### src/rtl/sevenseg_scan_driver.sv
// Multiplexed seven-segment display driver: scans NUM_DIGITS digits onto a shared
// segment bus with inter-digit blanking, brightness PWM, digit mask and frame tick.
module sevenseg_scan_driver #(
    parameter int unsigned NUM_DIGITS     = 4,
    parameter int unsigned DWELL_CYCLES   = 100000,
    parameter int unsigned BLANK_CYCLES   = 1000,
    parameter bit          SEG_ACTIVE_LOW = 1'b1,
    parameter bit          AN_ACTIVE_LOW  = 1'b1
) (
    input  logic                    clk,
    input  logic                    rst_n,
    input  logic                    enable,
    input  logic [NUM_DIGITS*7-1:0] digit_segments,
    input  logic [NUM_DIGITS-1:0]   digit_dp,
    input  logic [NUM_DIGITS-1:0]   digit_mask,
    input  logic [3:0]              brightness,
    output logic [6:0]              segments,
    output logic                    dp,
    output logic [NUM_DIGITS-1:0]   anodes,
    output logic                    frame_tick
);

    localparam int unsigned CNT_MAX = (DWELL_CYCLES > BLANK_CYCLES) ? DWELL_CYCLES : BLANK_CYCLES;
    localparam int unsigned CNT_W   = (CNT_MAX > 1) ? $clog2(CNT_MAX) : 1;
    localparam int unsigned IDX_W   = (NUM_DIGITS > 1) ? $clog2(NUM_DIGITS) : 1;
    localparam int unsigned ON_W    = $clog2(DWELL_CYCLES + 1);

    localparam logic [CNT_W-1:0]      DWELL_LAST = CNT_W'(DWELL_CYCLES - 1);
    localparam logic [CNT_W-1:0]      BLANK_LAST = CNT_W'(BLANK_CYCLES - 1);
    localparam logic [IDX_W-1:0]      IDX_LAST   = IDX_W'(NUM_DIGITS - 1);
    localparam logic [6:0]            SEG_OFF    = {7{SEG_ACTIVE_LOW}};
    localparam logic                  DP_OFF     = SEG_ACTIVE_LOW;
    localparam logic [NUM_DIGITS-1:0] AN_OFF     = {NUM_DIGITS{AN_ACTIVE_LOW}};

    typedef enum logic [1:0] {
        IDLE,
        BLANK,
        DRIVE
    } state_t;

    state_t state, state_d;

    logic [CNT_W-1:0]      cnt, cnt_d;
    logic [IDX_W-1:0]      idx, idx_d;
    logic                  latch;
    logic                  drive_on;
    logic                  tick_d;

    logic [6:0]            lat_seg;
    logic                  lat_dp;
    logic                  lat_mask;
    logic [ON_W-1:0]       lat_on;

    logic [NUM_DIGITS-1:0] sel;
    logic [NUM_DIGITS-1:0] anodes_d;
    logic [6:0]            segments_d;
    logic                  dp_d;

    always_ff @(posedge clk or negedge rst_n) begin
        if (!rst_n) begin
            state <= IDLE;
        end else begin
            state <= state_d;
        end
    end

    // Pin values are derived from the current state and registered, so the pins
    // trail the state by one cycle; dropping enable forces them dark immediately.
    always_comb begin
        state_d  = state;
        cnt_d    = cnt;
        idx_d    = idx;
        latch    = 1'b0;
        drive_on = 1'b0;
        tick_d   = 1'b0;
        if (!enable) begin
            state_d = IDLE;
            cnt_d   = '0;
            idx_d   = '0;
        end else begin
            case (state)
                IDLE: begin
                    state_d = BLANK;
                    cnt_d   = '0;
                    idx_d   = '0;
                end
                BLANK: begin
                    if (cnt == BLANK_LAST) begin
                        state_d = DRIVE;
                        cnt_d   = '0;
                        latch   = 1'b1;
                    end else begin
                        cnt_d = cnt + 1'b1;
                    end
                end
                DRIVE: begin
                    drive_on = lat_mask && (ON_W'(cnt) < lat_on);
                    if (cnt == DWELL_LAST) begin
                        state_d = BLANK;
                        cnt_d   = '0;
                        tick_d  = (idx == IDX_LAST);
                        idx_d   = (idx == IDX_LAST) ? '0 : idx + 1'b1;
                    end else begin
                        cnt_d = cnt + 1'b1;
                    end
                end
                default: begin
                    state_d = IDLE;
                    cnt_d   = '0;
                    idx_d   = '0;
                end
            endcase
        end
    end

    always_comb begin
        sel = '0;
        for (int unsigned i = 0; i < NUM_DIGITS; i++) begin
            sel[i] = (32'(idx) == i);
        end
    end

    always_comb begin
        anodes_d   = AN_OFF;
        segments_d = SEG_OFF;
        dp_d       = DP_OFF;
        if (drive_on) begin
            anodes_d   = AN_OFF ^ sel;
            segments_d = SEG_OFF ^ lat_seg;
            dp_d       = DP_OFF ^ lat_dp;
        end
    end

    always_ff @(posedge clk or negedge rst_n) begin
        if (!rst_n) begin
            cnt        <= '0;
            idx        <= '0;
            lat_seg    <= '0;
            lat_dp     <= 1'b0;
            lat_mask   <= 1'b0;
            lat_on     <= '0;
            anodes     <= AN_OFF;
            segments   <= SEG_OFF;
            dp         <= DP_OFF;
            frame_tick <= 1'b0;
        end else begin
            cnt        <= cnt_d;
            idx        <= idx_d;
            anodes     <= anodes_d;
            segments   <= segments_d;
            dp         <= dp_d;
            frame_tick <= tick_d;
            // Slot contents and on-time are frozen at DRIVE entry.
            if (latch) begin
                lat_seg  <= digit_segments[32'(idx) * 7 +: 7];
                lat_dp   <= digit_dp[idx];
                lat_mask <= digit_mask[idx];
                lat_on   <= ON_W'(((32'(brightness) + 32'd1) * DWELL_CYCLES) >> 4);
            end
        end
    end

endmodule

### config.mk
export PLATFORM = ihp-sg13g2
export DESIGN_NAME = sevenseg_scan_driver
export DESIGN_NICKNAME = d
export VERILOG_FILES = /design/src/rtl/sevenseg_scan_driver.sv
export SDC_FILE = /design/constraint.sdc
export NUM_CORES = 1
export LEC_CHECK = 0
export BUFFER_PORTS_ARGS = -buffer_cell sg13g2_buf_4
export CAP_MARGIN = 20
export CELL_PAD_IN_SITES_DETAIL_PLACEMENT = 1
export CELL_PAD_IN_SITES_GLOBAL_PLACEMENT = 2
export CORE_ASPECT_RATIO = 2
export CORE_UTILIZATION = 34
export DETAILED_ROUTE_END_ITERATION = 8
export GPL_ROUTABILITY_DRIVEN = 0
export PLACE_DENSITY_LB_ADDON = 0.1
export SLEW_MARGIN = 20
export SYNTH_ARGS = -nofsm -noshare
export SYNTH_HDL_FRONTEND = slang
export SYNTH_SLANG_ARGS = --single-unit
### constraint.sdc
create_clock -name clk -period 1.31 [get_ports clk]
set_input_delay 0.1965 -clock clk [delete_from_list [all_inputs] [get_ports clk]]
set_output_delay 0.1965 -clock clk [all_outputs]
set_load 0.05 [all_outputs]
### ihp-sg13g2_excerpts/config.mk
# From ihp-sg13g2/config.mk (excerpt)
# The design's config.mk overrides what is set with ?=.
export DONT_USE_CELLS += \
sg13g2_lgcp_1 \
sg13g2_sighold \
sg13g2_slgcp_1 \
sg13g2_dfrbp_2
export MIN_ROUTING_LAYER    ?= Metal2
export MAX_ROUTING_LAYER    ?= Metal5
### ihp-sg13g2_excerpts/tech.lef
# From ihp-sg13g2/lef/sg13g2_tech.lef (excerpt)
LAYER Metal1
  TYPE ROUTING ;
  DIRECTION HORIZONTAL ;
  PITCH 0.42 ;
  WIDTH 0.16 ;
END Metal1
LAYER Metal2
  TYPE ROUTING ;
  DIRECTION VERTICAL ;
  PITCH 0.48 ;
  WIDTH 0.20 ;
END Metal2
LAYER Metal3
  TYPE ROUTING ;
  DIRECTION HORIZONTAL ;
  PITCH 0.42 ;
  WIDTH 0.20 ;
END Metal3
LAYER Metal4
  TYPE ROUTING ;
  DIRECTION VERTICAL ;
  PITCH 0.48 ;
  WIDTH 0.20 ;
END Metal4
LAYER Metal5
  TYPE ROUTING ;
  DIRECTION HORIZONTAL ;
  PITCH 0.42 ;
  WIDTH 0.20 ;
END Metal5
# From ihp-sg13g2/lef/sg13g2_stdcell.lef (excerpt)
SITE CoreSite
  CLASS CORE ;
  SIZE 0.48 BY 3.78 ;
END CoreSite
### ihp-sg13g2_excerpts/setRC.tcl
# From ihp-sg13g2/setRC.tcl (excerpt)
# Resistance in kohm and capacitance in pF, per um of wire. Final timing uses extracted values instead.
set_layer_rc -layer Metal2 -resistance 2.53519E-03 -capacitance 1.69121E-04
set_layer_rc -layer Metal3 -resistance 1.54329E-03 -capacitance 1.82832E-04
set_layer_rc -layer Metal4 -resistance 6.31424E-04 -capacitance 1.66454E-04
set_layer_rc -layer Metal5 -resistance 6.84051E-04 -capacitance 8.57431E-05
set_wire_rc -signal -resistance 2.07259E-03 -capacitance 1.73072E-04
set_wire_rc -clock -resistance 2.48603E-03 -capacitance 1.44812E-04
### ihp-sg13g2_excerpts/cells.lib
/* Parts of the Liberty data used for synthesis and timing (excerpt, values as in the source). It
   holds, for a selection of cell families, the type with the most instances after synthesis (run
   1). Some cells of the worst setup path after layout (run 1) are included. Some of that path's
   arcs have their delay table, in full. Further tables are examples, with their first few index
   points only. Other cells, attributes and tables are omitted. */
/* ihp-sg13g2/lib/sg13g2_stdcell_typ_1p20V_25C.lib */
library (sg13g2_stdcell_typ_1p20V_25C) {
  delay_model : table_lookup;
  capacitive_load_unit (1,pf);
  leakage_power_unit : "1pW";
  time_unit : "1ns";
  voltage_unit : "1V";
  nom_temperature : 25;
  nom_voltage : 1.2;
  operating_conditions (sg13g2_stdcell_typ_1p20V_25C) {
    process : 1;
    temperature : 25;
    voltage : 1.2;
  }
  power_lut_template (POWER_7x7ds1) {
    variable_1 : input_transition_time;
    variable_2 : total_output_net_capacitance;
  }
  lu_table_template (TIMING_DELAY_7x7ds1) {
    variable_1 : input_net_transition;
    variable_2 : total_output_net_capacitance;
  }
  power_lut_template (passive_POWER_7x1ds1) {
    variable_1 : input_transition_time;
  }
  cell (sg13g2_buf_8) {
    area : 23.5872;
    pin (X) {
      direction : "output";
      function : "A";
      max_capacitance : 2.4;
      timing () {
        related_pin : "A";
        timing_sense : positive_unate;
        timing_type : combinational;
        cell_fall (TIMING_DELAY_7x7ds1) {
          index_1 ("0.0186, 0.0966, 0.174, 0.3294, 0.6408, 1.263, 2.5074");
          index_2 ("0.001, 0.1872, 0.312, 0.5184, 0.864, 1.44, 2.4");
          values ( \
            "0.0630408, 0.128584, 0.164302, 0.222447, 0.319423, 0.480942, 0.749679", \
            "0.100198, 0.166951, 0.202729, 0.260967, 0.357986, 0.519298, 0.787991", \
            "0.124937, 0.193854, 0.229647, 0.287936, 0.384826, 0.546217, 0.814808", \
            "0.160674, 0.234479, 0.270332, 0.328381, 0.425315, 0.58644, 0.855168", \
            "0.209615, 0.292884, 0.329405, 0.386781, 0.483137, 0.643491, 0.912004", \
            "0.270826, 0.368124, 0.405768, 0.465241, 0.5607, 0.720198, 0.98756", \
            "0.347584, 0.465706, 0.509064, 0.569767, 0.666411, 0.82741, 1.09411" \
          );
        }
      }
    }
    pin (A) {
      direction : "input";
      capacitance : 0.00856578;
      rise_capacitance : 0.00870885;
      fall_capacitance : 0.00842272;
    }
  }
  cell (sg13g2_dfrbpq_1) {
    area : 48.9888;
    cell_leakage_power : 510.516;
    pin (Q) {
      direction : "output";
      function : "IQ";
      max_capacitance : 0.3;
    }
    pin (CLK) {
      direction : "input";
      capacitance : 0.00276968;
      rise_capacitance : 0.00296935;
      fall_capacitance : 0.00253673;
      internal_power () {
        rise_power (passive_POWER_7x1ds1) {
          index_1 ("0.0186, 0.0966, 0.174");
          values ( \
            "0.0110468, 0.0106605, 0.0106869" \
          );
        }
      }
    }
    pin (D) {
      direction : "input";
      capacitance : 0.00141962;
      rise_capacitance : 0.00140953;
      fall_capacitance : 0.00142972;
    }
    pin (RESET_B) {
      direction : "input";
      capacitance : 0.00508666;
      rise_capacitance : 0.00509659;
      fall_capacitance : 0.00507838;
    }
    ff (IQ,IQN) {
      clear : "RESET_B'";
      clocked_on : "CLK";
      next_state : "D";
    }
  }
  cell (sg13g2_inv_1) {
    area : 5.4432;
    cell_leakage_power : 63.0032;
    pin (Y) {
      direction : "output";
      function : "!(A)";
      max_capacitance : 0.3;
    }
    pin (A) {
      direction : "input";
      capacitance : 0.00286745;
      rise_capacitance : 0.0029192;
      fall_capacitance : 0.00281571;
    }
  }
  cell (sg13g2_nand2_1) {
    area : 7.2576;
    cell_leakage_power : 81.2456;
    pin (Y) {
      direction : "output";
      function : "!(A*B)";
      max_capacitance : 0.3;
      internal_power () {
        related_pin : "B";
        rise_power (POWER_7x7ds1) {
          index_1 ("0.0186, 0.0966, 0.174");
          index_2 ("0.001, 0.0234, 0.039");
          values ( \
            "0.00191815, 0.00206323, 0.00203896", \
            "0.00176814, 0.00192937, 0.00193448", \
            "0.00188254, 0.00186873, 0.00190522" \
          );
        }
      }
    }
    pin (A) {
      direction : "input";
      capacitance : 0.00288593;
      rise_capacitance : 0.00292764;
      fall_capacitance : 0.00284422;
    }
    pin (B) {
      direction : "input";
      capacitance : 0.00297812;
      rise_capacitance : 0.00309603;
      fall_capacitance : 0.0028602;
    }
  }
  cell (sg13g2_nor2_1) {
    area : 7.2576;
    cell_leakage_power : 82.9235;
    pin (Y) {
      direction : "output";
      function : "!(A+B)";
      max_capacitance : 0.3;
    }
    pin (A) {
      direction : "input";
      capacitance : 0.00304068;
      rise_capacitance : 0.00301218;
      fall_capacitance : 0.00306918;
    }
    pin (B) {
      direction : "input";
      capacitance : 0.00291906;
      rise_capacitance : 0.00299277;
      fall_capacitance : 0.00284534;
    }
  }
  cell (sg13g2_nor2b_2) {
    area : 12.7008;
    pin (Y) {
      direction : "output";
      function : "!(A+!B_N)";
      max_capacitance : 0.6;
      timing () {
        related_pin : "A";
        timing_sense : negative_unate;
        timing_type : combinational;
        cell_rise (TIMING_DELAY_7x7ds1) {
          index_1 ("0.0186, 0.0966, 0.174, 0.3294, 0.6408, 1.263, 2.5074");
          index_2 ("0.001, 0.0468, 0.078, 0.1296, 0.216, 0.36, 0.6");
          values ( \
            "0.0307219, 0.166918, 0.257092, 0.405377, 0.653767, 1.06762, 1.75655", \
            "0.0513053, 0.202243, 0.292557, 0.441398, 0.690123, 1.10406, 1.79484", \
            "0.0617032, 0.235822, 0.327424, 0.476224, 0.724669, 1.13937, 1.82792", \
            "0.0761514, 0.293664, 0.394833, 0.548381, 0.797729, 1.21153, 1.90119", \
            "0.0947806, 0.380969, 0.505954, 0.681406, 0.944173, 1.36145, 2.05083", \
            "0.118572, 0.500238, 0.662401, 0.883606, 1.19224, 1.64553, 2.34493", \
            "0.148311, 0.654464, 0.874507, 1.16672, 1.56439, 2.11179, 2.89584" \
          );
        }
      }
    }
    pin (A) {
      direction : "input";
      capacitance : 0.00567165;
      rise_capacitance : 0.00582798;
      fall_capacitance : 0.00551533;
    }
    pin (B_N) {
      direction : "input";
      capacitance : 0.00268047;
      rise_capacitance : 0.00272502;
      fall_capacitance : 0.00263592;
    }
  }
}
Use of the excerpt's cells after synthesis (run 1):

Instances and area
* dfrbpq_1: number 58, area 2841.4 um2
* inv_1: number 29, area 157.9 um2
* nand2_1: number 25, area 181.4 um2
* nor2_1: number 25, area 181.4 um2
* buf_8: number 1, area 23.6 um2
* types not in the excerpt (26): number 192, area 2378.4 um2
* total: number 330, area 5764.1 um2

Slew, load and delay along the final worst setup path (run 1):

Loads are pin plus wire capacitance. Wire resistance can move a delay away from a plain table lookup.

* kind: register -> register
* clock arrival at the launching flip-flop: 0.2934 ns

Arc by arc
* dfrbpq_2: arc CLK -> Q, transitions rise -> fall, input wire delay 0.0000 ns, input transition 0.0268 ns, fanout 4, load 0.0283 pF, arc delay 0.2077 ns
* buf_8: arc A -> X, transitions fall -> fall, input wire delay 0.0002 ns, input transition 0.0557 ns, fanout 3, load 0.0170 pF, arc delay 0.0864 ns
* nor2b_2: arc A -> Y, transitions fall -> rise, input wire delay 0.0002 ns, input transition 0.0230 ns, fanout 3, load 0.0215 pF, arc delay 0.0931 ns
* nor3_2: arc C -> Y, transitions rise -> fall, input wire delay 0.0002 ns, input transition 0.1034 ns, fanout 1, load 0.0062 pF, arc delay 0.0535 ns
* or4_1: arc A -> X, transitions fall -> fall, input wire delay 0.0001 ns, input transition 0.0372 ns, fanout 1, load 0.0136 pF, arc delay 0.2411 ns
* a221oi_1: arc B1 -> Y, transitions fall -> rise, input wire delay 0.0003 ns, input transition 0.0755 ns, fanout 1, load 0.0042 pF, arc delay 0.1440 ns
* a22oi_1: arc B1 -> Y, transitions rise -> fall, input wire delay 0.0000 ns, input transition 0.1208 ns, fanout 1, load 0.0038 pF, arc delay 0.0836 ns
* buf_2: arc A -> X, transitions fall -> fall, input wire delay 0.0000 ns, input transition 0.0588 ns, fanout 3, load 0.0330 pF, arc delay 0.1226 ns
* buf_8: arc A -> X, transitions fall -> fall, input wire delay 0.0009 ns, input transition 0.0631 ns, fanout 5, load 0.0302 pF, arc delay 0.0945 ns
* nor3_2: arc C -> Y, transitions fall -> rise, input wire delay 0.0004 ns, input transition 0.0276 ns, fanout 1, load 0.0038 pF, arc delay 0.0616 ns

* arrival time: 1.4839 ns
* required time: 1.4734 ns
* setup slack: -0.0105 ns

==> results of run 1 <==
## cell families after synthesis
group / share of synthesized area, %
flops: 49.3
buf+inv: 5.29
compound gates: 8.24
simple gates: 20.6
xor+xnor: 6.80
mux: 9.73
## layer usage
layer   vias to the layer above  share of wire [%]  track usage, %
Metal5                        -                  0               0
Metal4                        0                2.5           0.498
Metal3                       46                 34            8.35
Metal2                     1255                 63            21.2
Metal1                     1470                  -               -
## cell type report
type                            instances  area [sq um]
Fill cell                            1109          8480
Clock inverter                          6          32.7
Multi-Input combinational cell        228          2770
Inverter                               29           158
Timing Repair Buffer                  135          1590
Clock buffer                           17           749
Sequential cell                        58          2850
## power groups by stage
stage	Sequential (uW)	Combinational (uW)	Clock, uW
3_3_place_gp	2420	197	0
3_5_place_dp	2420	199	0
5_1_grt	2400	218	2640
6_report	2400	199	2520
2_1_floorplan	2420	64.7	0
4_1_cts	2400	201	2560
## through the flow
step | TNS (ns) | util, % | setup slack (ns) | std cells | hold slack, ns
2_1_floorplan | 0 | - | 0.0109 | 330 | 0.256
3_3_place_gp | -3.62 | 42.1 | -0.256 | 442 | 0.261
3_5_place_dp | -3.56 | 42.1 | -0.271 | 442 | 0.267
4_1_cts | -0.421 | 47.6 | -0.0332 | 468 | 0.0771
5_1_grt | -1.40 | 49.0 | -0.0798 | 473 | 0.0679
6_report | -0.0211 | 49.0 | -0.0105 | 473 | 0.0935
## flip-flops by register name, indices dropped and copies added, names as in the netlist
signal      count
state           2
dp              1
segments        7
lat_on         15
idx             2
lat_dp          1
anodes          4
lat_seg         7
frame_tick      1
cnt            17
lat_mask        1
## synth_stat cells (all sizes together) (3+ instances only)
master,number,area [sq um]
a21o,4,50.8
a21oi,8,72.6
a221oi,4,58.1
a22oi,7,75.9
and2,3,27.2
buf,15,147
dfrbpq,58,2840
inv,29,158
mux2,12,218
mux4,9,343
nand2,25,181
nand2b,12,109
nand3,8,72.6
nand4,8,87.1
nor2,26,192
nor2b,24,218
nor3,13,118
nor4,7,98.0
o21ai,24,218
xnor2,17,247
xor2,10,145
## how the worst max path moves through the flow
stage / start / endpoint / slack (ns) / cells after the start
2_1_floorplan: cnt[5] / lat_on[13] / 0.01 / 6
3_3_place_gp: cnt[11] / segments[2] / -0.26 / 8
3_5_place_dp: cnt[11] / segments[1] / -0.27 / 8
4_1_cts: cnt[11] / lat_on[15] / -0.03 / 7
5_1_grt: lat_on[9] / anodes[2] / -0.08 / 8
6_report: cnt[9] / anodes[2] / -0.01 / 9
## critical path: stages (launching register included)
cell and delay, ns:
dfrbpq_2 0.21, buf_8 0.09, nor2b_2 0.09, nor3_2 0.05, or4_1 0.24, a221oi_1 0.14
a22oi_1 0.08, buf_2 0.12, buf_8 0.09, nor3_2 0.06
## timing repair
item                       4_1_cts  5_1_grt
pin swaps                        9       14
setup buffers                    4        6
setup endpoints to repair       36       52
resized for setup               19       36
==> impl_metrics.env, run 1 <==
export IMPL_failed_checks="max-fanout violations, negative setup slack"
export IMPL_cap_viol_max_count=0
export IMPL_antennaDiodeCount=0
export IMPL_fin_crit_sh_pct=101
export IMPL_end_kind="register"
export IMPL_syn_nets=373
export IMPL_grt_pass1_wl_um=20800
export IMPL_wl_metal2_um=8900
export IMPL_fin_nets=512
export IMPL_fin_area_sq_mm=0.00815
export IMPL_final_max_slew_viol_count=0
export IMPL_synth_cells=330
export IMPL_drt_iter0_markers=162
export IMPL_clock_skew_ns=0.00785
export IMPL_final_cell_mix="buf_4, dfrbpq_1, buf_1, inv_1"
export IMPL_powerDensity_mw_per_mm2=628
export IMPL_ys_seq_area_share_pct=49.3
export IMPL_synth_cell_types=31
export IMPL_reg2reg_from="cnt[9]"
export IMPL_synthToLayoutAreaGrowth_pct=41.5
export IMPL_port_buffers=55
export IMPL_die_w_um=127
export IMPL_dieArea_sq_mm=0.0278
export IMPL_max_freq_ghz=0.757
export IMPL_wl_um=14000
export IMPL_p_int_uw=4340
export IMPL_clk_latency_ns=0.29
export IMPL_ctsHoldBuffers=0
export IMPL_leakagePower_uw=0.552
export IMPL_wl_per_cell_um=29.6
export IMPL_hold_start="enable"
export IMPL_h_tree_depth=4
export IMPL_synth_area_sq_mm=0.00576
export IMPL_hold_class="in2reg"
export IMPL_min_path_cells=2
export IMPL_cp_start_kind="register"
export IMPL_p_total_uw=5120
export IMPL_clock_root_buffer="buf_8"
export IMPL_clkSinkCount=58
export IMPL_core_area_sq_mm=0.0166
export IMPL_slew_headroom_pct=88.8
export IMPL_grt_usage_pct=7.15
export IMPL_comb_power_share_pct=3.9
export IMPL_yosysWarningCount=1
export IMPL_ant_nets=0
export IMPL_taps=0
export IMPL_vias=2771
export IMPL_grt_pass1_vias=2800
export IMPL_fin_ws_ns=-0.0105
export IMPL_r2r_slack_ns=-0.01
export IMPL_drcViolationCount=0
export IMPL_cts_buffers=17
export IMPL_pwr_share_clk_pct=49.2
export IMPL_setup_violations=3
export IMPL_first_pass_iters=4
export IMPL_sw_frac_of_total_pct=15.2
export IMPL_ys_flop_type="dfrbpq_1"
export IMPL_avgSynthCellArea_sq_um=17.5
export IMPL_placementRows=48
export IMPL_worst_ep_required_time_ns=1.47
export IMPL_cts_buffer_depth=2
export IMPL_wl_metal3_um=4770
export IMPL_postPlaceCellArea_sq_mm=0.00701
export IMPL_reg2reg_to="anodes[2]"
export IMPL_r2r_cells=9
export IMPL_grt_max_degree=17
export IMPL_ir_drop_uv=6710
export IMPL_viasPerCell=5.86
export IMPL_start_util_pct=34.7
export IMPL_antenna_found_initial=0
export IMPL_cts_tree="done"
export IMPL_drive_above_1_share_pct=29.4
export IMPL_p_switching_uw=778
export IMPL_hold_viol=0
export IMPL_chipHeight_um=219
export IMPL_ys_ff_latch=58
export IMPL_worst_pin_slew_ns=0.280
export IMPL_drv_fanout=1
export IMPL_power_frac_seq_pct=46.9
export IMPL_run_status="finished with violations"
export IMPL_critPathMaxFanout=5
export IMPL_min_to="idx[1]"
export IMPL_path_clk_slew_ns=0.03
export IMPL_rsz0062_at_grt="true"
export IMPL_dr_wl_metal4_um=350
export IMPL_layout_commonest_cell="buf_4"
export IMPL_critPathArrivalTime_ns=1.48
export IMPL_io_pins=56
export IMPL_period_needed_ns=1.32
export IMPL_dpl_hpwl_um=11400
export IMPL_worst_setup_path_type="reg2reg"
export IMPL_grt_overflow_total=0
Power figures use the tool's default switching activity.
==> inputs of run 2 (changes only) <==
ABC_AREA = 1   (was unset)
CORE_UTILIZATION = 32   (was 34)
==> impl_metrics.env, run 2 <==
export IMPL_rsz0062_at_grt="true"
export IMPL_setup_violations=0
export IMPL_cts_tree="done"
export IMPL_ys_flop_type="dfrbpq_1"
export IMPL_synth_area_sq_mm=0.00569
export IMPL_ir_drop_uv=18600
export IMPL_p_int_uw=4340
export IMPL_slew_headroom_pct=82.8
export IMPL_viasPerCell=5.59
export IMPL_cap_viol_max_count=0
export IMPL_failed_checks="max-fanout violations"
export IMPL_power_frac_seq_pct=46.5
export IMPL_drcViolationCount=0
export IMPL_final_max_slew_viol_count=0
export IMPL_fin_cells=556
export IMPL_chipHeight_um=224
export IMPL_sw_frac_of_total_pct=15.7
export IMPL_worst_pin_slew_ns=0.431
export IMPL_end_kind="register"
export IMPL_taps=0
export IMPL_clock_skew_ns=0.00553
export IMPL_syn_nets=442
export IMPL_hold_viol=0
export IMPL_vias=3106
export IMPL_netlist_top_cells_area="dfrbpq_1, nor2_1, inv_1"
export IMPL_grt_overflow_total=0
export IMPL_path_clk_slew_ns=0.03
export IMPL_largest_reg_flops=17
export IMPL_synthToLayoutAreaGrowth_pct=43.1
export IMPL_clkSinkCount=58
export IMPL_avgSynthCellArea_sq_um=14.3
export IMPL_io_pins=56
export IMPL_synth_cells=399
export IMPL_clock_root_buffer="buf_8"
export IMPL_cp_start_kind="register"
export IMPL_dpl_hpwl_um=12100
export IMPL_worst_setup_path_type="reg2reg"
export IMPL_max_freq_ghz=0.774
export IMPL_placementRows=49
export IMPL_synth_cell_types=25
export IMPL_powerDensity_mw_per_mm2=632
export IMPL_dieArea_sq_mm=0.0289
export IMPL_finalSetupTns_ns=0
export IMPL_yosysWarningCount=1
export IMPL_grt_pass1_wl_um=22600
export IMPL_die_w_um=129
export IMPL_drive_above_1_share_pct=25.5
export IMPL_top_register="cnt"
export IMPL_start_util_pct=32.8
export IMPL_grt_usage_pct=7.33
export IMPL_yosysMostFrequentCell="nor2_1"
export IMPL_first_pass_iters=4
export IMPL_layout_commonest_cell="nor2_1"
export IMPL_critPathMaxFanout=3
export IMPL_pwr_share_clk_pct=48.9
export IMPL_placed_cells=520
export IMPL_wl_per_cell_um=26.7
export IMPL_final_util_pct=47.0
export IMPL_clk_latency_ns=0.29
export IMPL_port_buffers=55
export IMPL_wl_um=14800
export IMPL_core_area_sq_mm=0.0173
export IMPL_final_cell_mix="nor2_1, inv_1, buf_1, buf_4, dfrbpq_1"
export IMPL_p_total_uw=5150
export IMPL_grt_max_degree=17
export IMPL_antenna_found_initial=0
export IMPL_run_status="finished with violations"
export IMPL_p_switching_uw=805
export IMPL_cts_buffers=17
export IMPL_timing_hold_ws_ns=0.0896
export IMPL_leakagePower_uw=0.578
export IMPL_drv_fanout=1
export IMPL_critPathArrivalTime_ns=1.47
export IMPL_fin_crit_sh_pct=98.6
export IMPL_h_tree_depth=4
export IMPL_fin_nets=595
export IMPL_synth_top_area_share_pct=49.9
export IMPL_worst_ep_required_time_ns=1.49
export IMPL_antennaDiodeCount=0
export IMPL_ant_nets=0
export IMPL_grt_pass1_vias=3277
export IMPL_synthTopCellsByCount="nor2_1, inv_1, dfrbpq_1"
export IMPL_ys_ff_latch=58
export IMPL_yosysTopAreaCell="dfrbpq_1"
export IMPL_ys_seq_area_share_pct=49.9
export IMPL_drt_iter0_markers=140
export IMPL_reg_top3="cnt x17, lat_on x15"
export IMPL_hold_class="in2reg"
export IMPL_cts_buffer_depth=2
export IMPL_comb_power_share_pct=4.6
export IMPL_period_needed_ns=1.29
export IMPL_num_fill_cells=1236
[run 2: changes by cell type in the layout (fill, tap and decap cells not counted), moves of 8 or more]
cell | previous run | this run
nor3_1 | 6 | 15
mux2_1 | 12 | 0
buf_1 | 47 | 61
nor2_2 | 2 | 12
inv_1 | 35 | 62
mux4_1 | 9 | 0
nor2_1 | 24 | 65
a21oi_1 | 8 | 30
a22oi_1 | 7 | 27
xor2_1 | 10 | 0
o21ai_1 | 24 | 11
nand2_1 | 22 | 30
[run 2: power by group through the flow]
stage | Combinational (uW) | Clock (uW) | Sequential (uW)
finish | 238 | 2520 | 2390
global placement | 234 | 0 | 2410
floorplan | 95.8 | 0 | 2410
CTS | 238 | 2550 | 2390
global route | 266 | 2630 | 2390
detailed placement | 236 | 0 | 2410
[run 2: area by class of cell]
| class | count | area [sq um] | area share (%) |
|---|---|---|---|
| Clock buffer | 17 | 749 | 9.20 |
| Clock inverter | 6 | 32.7 | 0.401 |
| Inverter | 63 | 356 | 4.37 |
| Multi-Input combinational cell | 271 | 2560 | 31.5 |
| Sequential cell | 58 | 2850 | 35.1 |
| Timing Repair Buffer | 141 | 1590 | 19.5 |
[run 2: cells by family (layout without fill, tap and decap cells)]
kind of cell              after synthesis  in the layout  share of synthesized area, %
and+or+nand+nor                       192            192                          28.3
xor gates and xnor gates               11             11                          2.81
buffers and inverters                  70            227                          7.30
DFF                                    58             58                          49.9
AOI/OAI and AO/OA                      68             68                          11.7
[run 2: what timing repair did]
action / 4_1_cts / 5_1_grt
endpoints found under the setup margin: 9 / 42
gates resized for setup: 4 / 45
hold buffers: 0 / 0
setup buffers: 1 / 12
pin swaps: 2 / 11
[run 2: metrics by stage]
step | cell area (sq um) | setup slack, ns
final | 8140 | 0.0179
after detailed placement | 7030 | -0.0921
after CTS | 7840 | 0.0129
after global routing | 8140 | -0.101
after global placement | 7030 | -0.0604
after floorplan | 5690 | 0.0671
[run 2: worst max-delay path, cell delays in order (launching register included)]
cell and delay, ns:
dfrbpq_2 0.19, nand2_2 0.07, nor3_2 0.12, nand4_1 0.12, buf_2 0.12, nor2_2 0.05, nand3_1 0.12, nor3_2 0.12
nand2_2 0.07, nor2_2 0.07, buf_1 0.08, nor3_1 0.03
[run 2: final timing paths]
check	depth (start not counted)	endpoint	slack [ns]	startpoint
worst max-delay path	11	cnt[15]	0.02	cnt[0]
max in group asynchronous	3	cnt[13]	0.78	rst_n
worst min register to register	1	segments[3]	0.27	lat_seg[3]
worst max register to register	11	cnt[15]	0.02	cnt[0]
worst min-delay path	2	lat_on[12]	0.09	brightness[1]
min in group asynchronous	1	cnt[16]	0.13	rst_n
[run 2: routing by layer]
layer	share of wire (%)	GRT usage (%)	wire [um]
Metal4	4.7	0.769	694
Metal5	0	0	0
Metal3	34	9.15	4990
Metal2	62	20.4	9150
==> inputs of run 3 (changes only) <==
SETUP_SLACK_MARGIN = 0.02   (was unset)
==> impl_metrics.env, run 3 (synthesis results as in run 2) <==
export IMPL_run_status="finished with violations"
export IMPL_failed_checks="max-fanout violations, negative setup slack"
export IMPL_p_total_uw=5160
export IMPL_dieArea_sq_mm=0.0289
export IMPL_drcViolationCount=0
export IMPL_fin_cells=563
export IMPL_cts_tree="done"
export IMPL_viasPerCell=5.67
export IMPL_slew_headroom_pct=82.5
export IMPL_wl_per_cell_um=26.7
export IMPL_critPathLaunch="cnt[0]"
export IMPL_synthToLayoutAreaGrowth_pct=45.3
export IMPL_num_fill_cells=1232
export IMPL_clkSinkCount=58
export IMPL_die_w_um=129
export IMPL_reg2reg_from="cnt[0]"
export IMPL_start_util_pct=32.8
export IMPL_reg_top3="cnt x17, lat_on x15"
export IMPL_worst_setup_path_type="reg2reg"
export IMPL_largest_reg_flops=17
export IMPL_chipHeight_um=224
export IMPL_fin_nets=602
export IMPL_final_max_slew_viol_count=0
export IMPL_antennaDiodeCount=0
export IMPL_hold_start="brightness[1]"
export IMPL_wl_um=15000
export IMPL_grt_pass1_wl_um=22700
export IMPL_port_buffers=55
export IMPL_ant_nets=0
export IMPL_cp_start_kind="register"
export IMPL_fin_ws_ns=-0.00599
export IMPL_grt_max_degree=17
export IMPL_ctsHoldBuffers=0
export IMPL_leakagePower_uw=0.571
export IMPL_setup_violations=2
export IMPL_drt_iter0_markers=126
export IMPL_first_pass_iters=4
export IMPL_core_area_sq_mm=0.0173
export IMPL_rsz0062_at_grt="true"
export IMPL_clk_latency_ns=0.29
export IMPL_antenna_found_initial=0
export IMPL_taps=0
export IMPL_fin_crit_sh_pct=100
export IMPL_worst_ep_required_time_ns=1.49
export IMPL_placed_cells=520
export IMPL_cap_viol_max_count=0
export IMPL_max_freq_ghz=0.760
export IMPL_grt_pass1_vias=3286
export IMPL_powerDensity_mw_per_mm2=624
export IMPL_drv_fanout=1
export IMPL_grt_usage_pct=7.35
export IMPL_timing_hold_ws_ns=0.0896
export IMPL_top_register="cnt"
export IMPL_layout_commonest_cell="buf_1"
export IMPL_cts_buffers=17
export IMPL_critPathMaxFanout=3
export IMPL_cts_buffer_depth=2
export IMPL_drive_above_1_share_pct=28.8
export IMPL_io_pins=56
export IMPL_dpl_hpwl_um=12100
export IMPL_placementRows=49
export IMPL_ir_drop_uv=5290
export IMPL_vias=3190
export IMPL_hold_class="in2reg"
export IMPL_grt_overflow_total=0
export IMPL_clock_root_buffer="buf_8"
export IMPL_path_clk_slew_ns=0.03
export IMPL_worst_pin_slew_ns=0.440
export IMPL_hold_viol=0
export IMPL_final_cell_mix="buf_1, nor2_1, buf_4, inv_1, dfrbpq_1"
export IMPL_dpl_worst_slack_ns=-0.0921
export IMPL_clock_skew_ns=0.00489
export IMPL_h_tree_depth=4
export IMPL_period_needed_ns=1.32
export IMPL_critPathArrivalTime_ns=1.49
export IMPL_end_kind="register"
==> run 3: path summary, 6_finish.rpt <==
kind	to	slack (ns)	depth (start not counted)
max in group asynchronous	cnt[11]	0.78	3
worst max register to register	cnt[15]	-0.006	11
worst min register to register	segments[3]	0.27	1
worst min-delay path	lat_on[12]	0.09	2
min in group asynchronous	anodes[0]	0.13	1
worst max-delay path	cnt[15]	-0.006	11
==> run 3: timing repair <==
item | in CTS | in global routing
pin swaps | 2 | 18
resized for setup | 5 | 65
setup buffers | 3 | 17
endpoints found under the setup margin | 10 | 43
==> run 3: through the flow <==
step | instance area (sq um) | util [%] | TNS [ns]
5_1_grt | 8270 | 47.7 | -1.23
4_1_cts | 7860 | 45.3 | 0
3_5_place_dp | 7030 | 40.6 | -0.214
2_1_floorplan | 5690 | - | 0
6_report | 8270 | 47.7 | -0.0120
3_3_place_gp | 7030 | 40.6 | -0.0951
==> run 3: report_power, final <==
part | internal (uW) | switching (uW)
logic | 119 | 126
registers | 2390 | 3.53
clock network | 1840 | 682
total | 4340 | 812
==> run 3: critical path: stages (launching register included) <==
cell and delay, ns:
dfrbpq_2 0.19, nand2_2 0.07, nor3_2 0.12, nand4_1 0.15
buf_2 0.12, nor2_2 0.05, nand3_1 0.12, nor3_2 0.12
nand2_2 0.07, nor2_2 0.07, buf_1 0.08, nor3_1 0.03
==> run 3: per-layer routing <==
| layer | share of wire, % | wire (um) | up-vias | GRT usage, % |
|---|---|---|---|---|
| Metal4 | 3.6 | 549 | 2 | 0.769 |
| Metal1 | - | - | 1689 | - |
| Metal2 | 63 | 9440 | 1430 | 20.5 |
| Metal3 | 34 | 5050 | 69 | 9.15 |
| Metal5 | 0.047 | 7 | - | 0 |
==> run 3: cell type report <==
class                   count  area, sq um  share of cell area, %
flip-flops and latches     58         2860                   34.6
multi-input cells         271         2620                   31.6
repair buffers            148         1650                   19.9
clock buffers              17          749                   9.06
inverters                  63          363                   4.39
clock inverters             6         32.7                  0.395
